### config.mk
export PLATFORM = ihp-sg13g2
export DESIGN_NAME = ac_seq_ctrl
export DESIGN_NICKNAME = d
export VERILOG_FILES = /design/src/rtl/ac_seq_ctrl.sv
export SDC_FILE = /design/constraint.sdc
export NUM_CORES = 1
export LEC_CHECK = 0
export BUFFER_PORTS_ARGS = -buffer_cell sg13g2_buf_4
export CAP_MARGIN = 0
export CORE_MARGIN = 25
export CORE_UTILIZATION = 48
export CTS_CLUSTER_DIAMETER = 200
export DETAILED_ROUTE_END_ITERATION = 16
export GPL_TIMING_DRIVEN = 0
export PLACE_DENSITY = 0.81
export SYNTH_ARGS = -nofsm -noshare
export SYNTH_HDL_FRONTEND = slang
export SYNTH_SLANG_ARGS = --single-unit
### constraint.sdc
create_clock -name clk -period 1.39 [get_ports clk]
set_clock_uncertainty 0.15 [all_clocks]
set_input_delay 0.417 -clock clk [delete_from_list [all_inputs] [get_ports clk]]
set_output_delay 0.417 -clock clk [all_outputs]
set_load 0.1 [all_outputs]
### src/rtl/ac_seq_ctrl.sv
// Command sequencer for the accumulator + ripple-adder datapath: LOAD/ADD/SUB/READ with
// adder settle time and sticky signed overflow. Define AC_SEQ_CTRL_SAT_EN to saturate on overflow.
module ac_seq_ctrl #(
   parameter int unsigned N       = 8,
   parameter int unsigned ADD_LAT = 2
) (
   input  logic         clk,
   input  logic         rst,
   input  logic         cmd_valid,
   output logic         cmd_ready,
   input  logic [1:0]   cmd_op,
   input  logic [N-1:0] cmd_data,
   input  logic [N-1:0] ac_q,
   input  logic [N-1:0] sum,
   output logic         ac_en,
   output logic         ac_sel,
   output logic [N-1:0] opnd,
   output logic         alu_sub,
   output logic         rsp_valid,
   input  logic         rsp_ready,
   output logic [N-1:0] rsp_data,
   output logic         ovf,
   output logic         busy
);

   localparam logic [1:0] StIdle   = 2'd0;
   localparam logic [1:0] StSettle = 2'd1;
   localparam logic [1:0] StWr     = 2'd2;
   localparam logic [1:0] StRsp    = 2'd3;

   localparam logic [1:0] OpLoad = 2'b00;
   localparam logic [1:0] OpAdd  = 2'b01;
   localparam logic [1:0] OpSub  = 2'b10;
   localparam logic [1:0] OpRead = 2'b11;

   localparam logic [3:0] LatCnt = 4'(ADD_LAT);

   logic [1:0]   state_q, state_d;
   logic [3:0]   cnt_q, cnt_d;
   logic [N-1:0] opnd_q, opnd_d;
   logic         alu_sub_q, alu_sub_d;
   logic         arith_q, arith_d;
   logic [N-1:0] rsp_data_q, rsp_data_d;
   logic         ovf_q, ovf_d;

   logic cmd_fire;
   logic ovf_now;
   logic sa, sb, ss;

   assign cmd_ready = (state_q == StIdle) && rst;
   assign cmd_fire  = cmd_valid && cmd_ready;

   // Signed overflow from the sign bits of accumulator, operand and adder result
   assign sa      = ac_q[N-1];
   assign sb      = opnd_q[N-1];
   assign ss      = sum[N-1];
   assign ovf_now = alu_sub_q ? ((sa != sb) && (ss != sa)) : ((sa == sb) && (ss != sa));

   always_comb begin
      state_d    = state_q;
      cnt_d      = cnt_q;
      opnd_d     = opnd_q;
      alu_sub_d  = alu_sub_q;
      arith_d    = arith_q;
      rsp_data_d = rsp_data_q;
      ovf_d      = ovf_q;
      case (state_q)
         StIdle: begin
            if (cmd_fire) begin
               opnd_d    = cmd_data;
               alu_sub_d = (cmd_op == OpSub);
               arith_d   = (cmd_op == OpAdd) || (cmd_op == OpSub);
               case (cmd_op)
                  OpLoad: state_d = StWr;
                  OpAdd, OpSub: begin
                     if (ADD_LAT == 0) begin
                        state_d = StWr;
                     end else begin
                        state_d = StSettle;
                        cnt_d   = LatCnt;
                     end
                  end
                  OpRead: begin
                     state_d    = StRsp;
                     rsp_data_d = ac_q;
                  end
                  default: state_d = StIdle;
               endcase
            end
         end
         StSettle: begin
            cnt_d = cnt_q - 4'd1;
            if (cnt_q <= 4'd1) begin
               state_d = StWr;
            end
         end
         StWr: begin
            state_d = StIdle;
            if (arith_q) begin
               if (ovf_now) begin
                  ovf_d = 1'b1;
               end
            end else begin
               ovf_d = 1'b0;
            end
         end
         StRsp: begin
            if (rsp_ready) begin
               state_d = StIdle;
            end
         end
         default: state_d = StIdle;
      endcase
   end

   always_comb begin
      ac_en  = (state_q == StWr);
      ac_sel = ac_en && arith_q;
      opnd   = opnd_q;
`ifdef AC_SEQ_CTRL_SAT_EN
      // Clamp by routing a saturated operand through the mux instead of the wrapped sum
      if (ac_en && arith_q && ovf_now) begin
         ac_sel = 1'b0;
         opnd   = sa ? {1'b1, {(N-1){1'b0}}} : {1'b0, {(N-1){1'b1}}};
      end
`endif
   end

   assign alu_sub   = alu_sub_q;
   assign rsp_valid = (state_q == StRsp);
   assign rsp_data  = rsp_data_q;
   assign ovf       = ovf_q;
   assign busy      = (state_q != StIdle);

   always_ff @(posedge clk or negedge rst) begin
      if (!rst) begin
         state_q    <= StIdle;
         cnt_q      <= '0;
         opnd_q     <= '0;
         alu_sub_q  <= 1'b0;
         arith_q    <= 1'b0;
         rsp_data_q <= '0;
         ovf_q      <= 1'b0;
      end else begin
         state_q    <= state_d;
         cnt_q      <= cnt_d;
         opnd_q     <= opnd_d;
         alu_sub_q  <= alu_sub_d;
         arith_q    <= arith_d;
         rsp_data_q <= rsp_data_d;
         ovf_q      <= ovf_d;
      end
   end

endmodule

* Yosys cells after proc, flatten, opt, wreduce, memory -nomap -nowiden
Cells that the tools add are included. Widths: inputs -> output; s select.
Storage, ports and cells: register bits 25, input port bits 30, output and inout bits 23, logic and storage cells 50
Cells by class: $add $sub $neg 1, $lt $le $gt $ge 1, equal/unequal tests 14, mux-type cells 11, reduce and logical (&&, ||, !) cells 16
Operators with widths (count):
- $reduce_and 3->1 | 3
- $eq 2x2->1 const B | 4
- $mux 4 | 2
- $pmux 2 s4 | 1
- $pmux 4 s2 | 1
- $mux 2 | 3
- $ne 2x1->1 const B | 3
- $pmux 2 s3 | 1
- $logic_and 1x1->1 | 5
- $eq 2x1->1 const B | 2
- $le 4x1->1 const B | 1
- $logic_not 2->1 | 2
- $ne 2x2->1 const B | 2
- $reduce_and 2->1 | 2
- $reduce_bool 2->1 | 2
- $sub 4x1->4 const B | 1
- $mux 1 | 3
- $ne 1x1->1 | 2
- $reduce_or 2->1 | 1
- $eq 1x1->1 | 1
- $logic_or 1x1->1 | 1

* Longest topological paths before layout
Gate-level depths: netlist of run 1.
depth in word-level cells 5, depth in mapped cells 6, gate-level depth less buffers 4

* Least setup slack after synthesis of run 1
Ideal clock, no wire load.
path type reg2out, start register state_q[1], end output port ac_sel, data arrival time 1.476 ns, required time 0.823 ns, path slack -0.653 ns, stages on the path, launching flop included 4, path buffers 1, path through dfrbpq_1 buf_4 nor2b_1 and2_1
Between the ends: cells in the longest elaborated chain, start to end 2
Ends and longest elaborated chain:
- from (decl) | line 38 | logic [1:0] state_q, state_d;
- from (signal assigned) | line 137 | state_q <= StIdle;
- from (signal assigned) | line 145 | state_q <= state_d;
- $eq 2x2->1 | line 117 | ac_en = (state_q == StWr);
- via ac_en | line 15 | output logic ac_en,
- $logic_and 1x1->1 | line 118 | ac_sel = ac_en && arith_q;
- to (decl) | line 16 | output logic ac_sel,
The timed path passes the listed nets, and every way through them passes these cells.

* Final worst setup path of run 1
start input port rst, end output port cmd_ready
Between the ends: cells in the longest elaborated chain, start to end 1
Ends and longest elaborated chain:
- from (decl) | line 8 | input logic rst,
- $logic_and 1x1->1 | line 50 | assign cmd_ready = (state_q == StIdle) && rst;
- to (decl) | line 10 | output logic cmd_ready,
Every way passes these cells.

==> results.cfg, run 1 <==
[clocking]
clock_path_buffers = 2
cts_buffers = 5
clkTransAtPathRegs_ps = 70
cts-htree-levels = 2
cts_tree = built
clock_sinks = 25
holdBufCountCts = 0
cts_root_buf = buf_2
clock_latency_ps = 200

[yosys]
synth_top_area_cell = dfrbpq_1
seq_area_frac_synth = 0.597
synth.top_cells.by_area = dfrbpq_1 60%, mux2_1 16%, a21oi_1 3.1%, nor2b_1 3.1%, buf_8 2.3%
synth_ff_type = dfrbpq_1
syn_area_per_cell_sq_um = 22.1
synth.top_cells.by_count = 25 x dfrbpq_1, 18 x mux2_1, 7 x a21oi_1, 7 x nor2b_1
synth_cell_types = 24
yosys_warnings = 1
synth_nets = 123
netlist_area_sq_um = 2050
post_synth_inst_count = 93
synth_top_area_frac = 0.597
synth.most_common_cell = dfrbpq_1
ys_seq_elements = 25

[sta]
tightest_slew_ps = 211
layout_min_cycle_time_ps = 1370
drv_slew = 0
setup_tns_ps = 0
fin_crit_sh = 0.984
drv_fanout = 0
rsz0062_at_grt = yes
timing.slew.headroom = 0.916
fmax_mhz = 731
finalHoldViolCount = 0
finalSetupViolCount = 0
fin_hold_ws_ps = 162

[worst_setup_path]
endpoint_kind = output port
reg2reg_depth = 7
cp_slowest_cell = and2_1
r2r-start = state_q[0]$_DFFE_PN0P_
crit_chain = buf_4 -> buf_8 -> and2_1 -> buf_8
timing.rr.end = rsp_data[4]$_DFFE_PN0P_
critPathArrivalTime_ps = 800
crit_fanout = 6
worstSetupPathType = in -> out
critPathMaxStageDelay_ps = 110
worst_path_most_repeated_cell = buf_8
r2r_slack_ps = 170
critPathLaunchType = input pin
cp_data_required_time_ps = 820

[routing]
dr_total_vias = 844
vias_per_cell = 5.38
drc = 0
drt_iter0_markers = 41
avgRoutedWirePerCell_um = 27.8
ant_nets = 0
dr.pass1.iters = 4
drt-total-wl_mm = 4.37

[power_and_ir_drop]
ir_worst_vdd_v = 0.0105
p_per_area_nw_per_um2 = 1320
p_leak_nw = 87.8
total_power_mw = 3.88

[floorplan]
nWellTaps = 0
ioPinCount = 53
core-area_sq_um = 3920
start_util = 0.524
dieArea_sq_um = 13300
fp.dieW_um = 115
rows = 16
dieHeight_um = 115

[min_path]
min_to = ovf$_DFFE_PN0P_
hold_class = reg -> reg
hold_depth = 2
min_from = ovf$_DFFE_PN0P_

[cells_and_area]
num-nets-final = 186
n_antenna_cell = 0
layout-drive-gt1-share = 0.389
area_growth_pct = 43.8

[grt]
first_global_vias = 976
antenna_found_initial = 0
track_usage = 0.0466
grt.overflow.total = 0
grt_pass1_wl_mm = 6.79
grt_max_degree = 9

[run]
cap_violations = 0

[run_status]
run_status = completed

[placement]
io_buffers = 45
gp_congestion = 0.529
place_hpwl_mm = 3.52
placed cells by master, fill, tap and decap left out, types with 2 or more instances in the layout:
cell and count:
dfrbpq_1 23, nor2b_1 6, dfrbpq_2 2, buf_2 6
inv_1 6, nand2_1 3, and2_1 4, a21oi_1 7
buf_1 9, buf_16 2, nand3_1 2, o21ai_1 5
and3_1 2, nor2_1 2, buf_4 44, mux2_1 18
buf_8 4
cell type report:
| class | count | area, sq um |
|---|---|---|
| sequential | 25 | 1230 |
| multi-input combinational | 61 | 746 |
| timing repair buffer | 58 | 865 |
| fill | 168 | 969 |
| inverter | 3 | 16.3 |
| buffer | 2 | 32.7 |
| clock buffer | 5 | 45.4 |
| clock inverter | 3 | 16.3 |
logic make-up after synthesis:
| logic type | share of synthesized area |
|---|---|
| and+or+nand+nor | 0.123 |
| DFF | 0.597 |
| muxes | 0.159 |
| AOI/OAI and AO/OA | 0.0645 |
| buffers and inverters | 0.0424 |
| xor gates and xnor gates | 0.0141 |
metrics by stage:
stage	instance area (sq um)	util	setup WS, ps	instances
floorplan	2070	-	-191	93
detailed placement	2780	0.709	-490	146
CTS	2950	0.754	-17.9	156
finish	2950	0.753	22.7	157
global placement	2720	0.694	-173	138
global route	2950	0.753	-38.3	157
worst max-delay path by stage:
stage          cells after the start  slack (ps)                   start                      end
3_3_place_gp                       6        -170                     rst  rsp_data[2]$_DFFE_PN0P_
3_5_place_dp                       8        -490                     rst      opnd[3]$_DFFE_PN0P_
5_1_grt                            4         -40  state_q[0]$_DFFE_PN0P_                   ac_sel
4_1_cts                            4         -20  state_q[1]$_DFFE_PN0P_                   ac_sel
6_report                           4          20                     rst                cmd_ready
2_1_floorplan                      3        -190  state_q[1]$_DFFE_PN0P_                   ac_sel
where the power goes:
group          internal, mW  switching (mW)
registers              1.44           0.150
clock network        0.0788           0.144
logic                 0.702            1.37
worst max-delay path, delay by kind of cell:
family        cells  cell delay (ps)
buf+inv           3              270
simple gates      1              110
per-layer routing:
metal   track usage  routed length (um)  vias to the layer above
Metal1            -                   -                      462
Metal2        0.120                2430                      373
Metal3       0.0717                1900                        9
Metal4            0                  43                        0
Metal5            0                   0                        -
repair_timing:
item                       CTS  global route
gates resized for setup     19             1
setup endpoints to repair   22            12
setup buffers                5             2
pin swaps                    2             2
sequential cells by signal, indices dropped and copies added (netlist names):
signal,flops
alu_sub,1
arith_q,1
cnt_q,4
opnd,8
ovf,1
rsp_data,8
state_q,2
No activity file was read; power rests on OpenSTA's default activity.
==> run 2, diff against run 1 <==
CORE_UTILIZATION = 45   (was 48)
PLACE_DENSITY = 0.76   (was 0.81)
TNS_END_PERCENT = 20   (was default)
==> run 2 against run 1 <==
Compared with the run above: the flow now finishes with violations (setup timing); utilization decreased by 6.0 points; clock-buffer cell count unchanged; final cell count decreased by 0.64%; critical endpoint is now ac_sel.
==> results.cfg, run 2 (synthesized netlist as in run 1, its figures left out) <==
[grt]
grt_max_degree = 9
grt-busiest-layer = Metal2
antenna_found_initial = 0
grtUsagemetal3 = 0.0715
track_usage = 0.0461
first_global_vias = 906
grt_use_metal4 = 0
grt.overflow.total = 0
grt.metal2_usage = 0.118
grt_pass1_wl_mm = 6.67

[floorplan]
nWellTaps = 0
start_util = 0.479
core-area_sq_um = 4290
ioPinCount = 53
rows = 17
dieArea_sq_um = 13800
dieHeight_um = 118
fp.dieW_um = 118

[clocking]
cts_root_buf = buf_2
cts_tree = built
clock_latency_ps = 200
clock_sinks = 25
clock_path_buffers = 2
clkTransAtPathRegs_ps = 70
cts_buffers = 5
holdBufCountCts = 0
cts-htree-levels = 2

[worst_setup_path]
crit_fanout = 4
cp_data_required_time_ps = 820
endpoint_kind = output port
worstSetupPathType = reg -> out
critPathArrivalTime_ps = 860
critPathLaunchType = register

[routing]
drc = 0
dr.pass1.iters = 4
avgRoutedWirePerCell_um = 28.5
ant_nets = 0
drt_iter0_markers = 31
dr_total_vias = 837
drt-total-wl_mm = 4.44
vias_per_cell = 5.37

[sta]
fmax_mhz = 702
layout_min_cycle_time_ps = 1420
finalHoldViolCount = 0
rsz0062_at_grt = yes
drv_slew = 0
fin_crit_sh = 1.02
timing.final.ws_setup_ps = -34.5
setup_tns_ps = -34.5
timing.slew.headroom = 0.914
drv_fanout = 0
finalSetupViolCount = 1
tightest_slew_ps = 215

[cells_and_area]
fill_cells = 202
num-nets-final = 185
layout_commonest_cell = buf_4
layout-drive-gt1-share = 0.391
multi_input_area_sq_um = 746
n_antenna_cell = 0
design_area_sq_um = 2970
area_growth_pct = 44.7
mostFrequentLayoutCells = 42 x buf_4, 23 x dfrbpq_1, 18 x mux2_1
regArea_sq_um = 1230

[placement]
io_buffers = 45
dpl_cell_area_sq_um = 2780
gp_congestion = 0.529
place_hpwl_mm = 3.60
preCtsSetupSlack_ps = -536

[power_and_ir_drop]
ir_worst_vdd_v = 0.00750
total_power_mw = 3.93
p_leak_nw = 110
p_per_area_nw_per_um2 = 1320

[run]
cap_violations = 0

[run_status]
run_status = finished, violations left
violations = setup timing

[min_path]
hold_class = reg -> reg
run 2: cell count changes in the layout (fill, tap and decap cells not counted), sizes merged:
| cell | delta |
|---|---|
| buf | -1 |
run 2: area by class of cell:
type                    count  share of cell area
plain buffers               2              0.0110
clock inverters             3             0.00550
repair buffers             57               0.298
inverters                   3             0.00550
clock buffers               5              0.0153
multi-input cells          61               0.251
flip-flops and latches     25               0.414
run 2: worst max-delay path, cell delays in order (launching register included):
cell and delay (ps):
dfrbpq_2 230, buf_16 80, nor2b_2 120, and2_2 140, buf_16 90
run 2: metal layers:
| layer | up-vias | part of all wire | wire length [um] |
|---|---|---|---|
| Metal5 | - | 0 | 0 |
| Metal4 | 0 | 0.0050 | 22 |
| Metal3 | 6 | 0.43 | 1930 |
| Metal2 | 366 | 0.56 | 2490 |
| Metal1 | 465 | - | - |
run 2: stage by stage:
step                       util  cells  hold WS, ps
final                     0.692    156          178
after global routing      0.692    156          191
after CTS                 0.689    155          154
after detailed placement  0.648    146          132
after global placement    0.634    138          128
after floorplan               -     93          129
run 2: report_power, final:
part	total [mW]	internal, mW	switching (mW)
registers	1.59	1.44	0.146
clock network	0.227	0.0789	0.148
logic	2.11	0.739	1.37
run 2: final timing paths:
check                                              end              startpoint  depth (start not counted)  slack (ps)
worst max-delay path                            ac_sel  state_q[1]$_DFFE_PN0P_                          4         -30
worst min-delay path              cnt_q[0]$_DFFE_PN0P_    cnt_q[0]$_DFFE_PN0P_                          2         180
worst max register to register     opnd[5]$_DFFE_PN0P_  state_q[0]$_DFFE_PN0P_                          7          80
worst min register to register    cnt_q[0]$_DFFE_PN0P_    cnt_q[0]$_DFFE_PN0P_                          2         180
max in group asynchronous          opnd[0]$_DFFE_PN0P_                     rst                          2         560
min in group asynchronous       state_q[0]$_DFFE_PN0P_                     rst                          2         340
run 2: what timing repair did:
| item | in CTS | in global routing |
|---|---|---|
| setup buffers | 4 | 1 |
| gates resized for setup | 17 | 1 |
| setup endpoints to repair | 22 | 4 |
| pin swaps | 2 | 2 |
==> run 3, diff against run 2 <==
CELL_PAD_IN_SITES_DETAIL_PLACEMENT = 1   (was default)
CELL_PAD_IN_SITES_GLOBAL_PLACEMENT = 2   (was default)
CORE_UTILIZATION = 31   (was 45)
CTS_CLUSTER_SIZE = 6   (was default)
PLACE_DENSITY = default   (was 0.76)
PLACE_DENSITY_LB_ADDON = 0.1   (was default)
==> run 3 against run 2 <==
Compared with the run above: the flow still finishes with violations (setup timing); design area increased by 3.1%; combinational power about the same; sequential cell count unchanged.
==> results.cfg, run 3 (synthesized netlist as in run 1, its figures left out) <==
[routing]
wl_metal2_mm = 2.43
drc = 0
dr_total_vias = 871
dr.pass1.iters = 3
ant_nets = 0
wl_metal3_mm = 2.31
avgRoutedWirePerCell_um = 28.5
drt_iter0_markers = 40
dr_wl_metal4_um = 0
vias_per_cell = 5.25
drt-total-wl_mm = 4.73

[worst_setup_path]
cp_slowest_cell = dfrbpq_2
critPathMaxStageDelay_ps = 220
r2r_slack_ps = 130
endpoint_kind = output port
worstSetupPathType = reg -> out
crit_chain = buf_16 -> nor2b_2 -> buf_2 -> and2_2 -> buf_16
worst_path_most_repeated_cell = buf_16
path_delay_family = buffers and inverters
reg2reg_depth = 12
crit_buf_inv = 3
critPathArrivalTime_ps = 830
crit_fanout = 3
timing.rr.end = ovf$_DFFE_PN0P_
critPathLaunchType = register
r2r-start = state_q[0]$_DFFE_PN0P_
cp_data_required_time_ps = 820

[clocking]
clock_sinks = 25
cts_root_buf = buf_4
cts_tree = built
clock_path_buffers = 2
cts_buffers = 5
clock_latency_ps = 190
holdBufCountCts = 0
cts-htree-levels = 2
clkTransAtPathRegs_ps = 50

[power_and_ir_drop]
p_per_area_nw_per_um2 = 1300
ir_worst_vdd_v = 0.00996
p_leak_nw = 220

[min_path]
hold_depth = 2
min_from = ovf$_DFFE_PN0P_
min_to = ovf$_DFFE_PN0P_
hold_class = reg -> reg

[floorplan]
dieHeight_um = 131
core-area_sq_um = 6400
dieArea_sq_um = 17300
nWellTaps = 0
ioPinCount = 53
rows = 21
fp.dieW_um = 131
start_util = 0.321

[sta]
timing.slew.headroom = 0.906
fin_crit_sh = 1.01
finalSetupViolCount = 1
drv_fanout = 0
fmax_mhz = 714
finalHoldViolCount = 0
layout_min_cycle_time_ps = 1400
fin_hold_ws_ps = 136
timing.final.ws_setup_ps = -11.2
tightest_slew_ps = 235
drv_slew = 0
rsz0062_at_grt = yes

[cells_and_area]
fin_cells = 166
num-nets-final = 195
mostFrequentLayoutCells = 47 x buf_4, 23 x dfrbpq_1, 18 x mux2_1
layout_commonest_cell = buf_4
area_growth_pct = 49.2
utilization = 0.478
design_area_sq_um = 3060
layout-drive-gt1-share = 0.380
regArea_sq_um = 1230
multi_input_area_sq_um = 751
n_antenna_cell = 0
fill_cells = 421

[placement]
dp.cells = 145
dpl_cell_area_sq_um = 2770
io_buffers = 45
preCtsSetupSlack_ps = -671
place_hpwl_mm = 3.76
gp_congestion = 0.552

[grt]
track_usage = 0.0384
grt-busiest-layer = Metal2
first_global_vias = 1010
grt.overflow.total = 0
grt.metal2_usage = 0.0877
grt_pass1_wl_mm = 7.11
grt_max_degree = 9
grt_use_metal4 = 0
grtUsagemetal3 = 0.0678
antenna_found_initial = 0

[run_status]
violations = setup timing
run_status = finished, violations left

[run]
cap_violations = 0
==> run 3: cell count changes in the layout (fill, tap and decap cells not counted), sizes merged <==
cell	before	now
buf	64	74
==> run 3: where the power goes <==
part	total (mW)	internal (mW)	switching, mW
clock	0.302	0.140	0.162
sequential	1.59	1.45	0.148
combinational	2.08	0.721	1.36
==> run 3: metrics by stage <==
step,power (mW),TNS (ps)
finish,3.98,-11.2
CTS,4.04,-16.5
floorplan,3.04,-191
global route,4.15,-93.0
detailed placement,3.60,-13470
global placement,3.56,-3120
==> run 3: worst max-delay path by stage <==
stage,start,endpoint,depth (start not counted)
after global routing,state_q[0]$_DFFE_PN0P_,ac_sel,5
after detailed placement,rst,opnd[5]$_DFFE_PN0P_,8
after CTS,state_q[1]$_DFFE_PN0P_,ac_sel,4
after global placement,rst,rsp_data[3]$_DFFE_PN0P_,6
after floorplan,state_q[1]$_DFFE_PN0P_,ac_sel,3
final,state_q[0]$_DFFE_PN0P_,ac_sel,5
==> run 3: final cells by class <==
type | instances | area share
clock inverter | 3 | 0.00533
inverter | 3 | 0.00533
timing repair buffer | 67 | 0.308
clock buffer | 5 | 0.0237
buffer | 2 | 0.0107
multi-input combinational | 61 | 0.245
sequential | 25 | 0.401
==> run 3: per-layer routing <==
metal   vias up  share of wire
Metal5        -              0
Metal1      488              -
Metal4        0              0
Metal3        0           0.49
Metal2      383           0.51
==> run 3: tightest hold or removal path, cell delays in order, from the launching register on <==
cell and delay [ps]:
dfrbpq_1 190, a21oi_2 40, a21oi_1 30
==> run 3: repair_timing <==
item	in CTS	in global routing
setup endpoints to repair	29	4
setup buffers	16	3
resized for setup	18	3
gates cloned	0	0
pin swaps	2	2
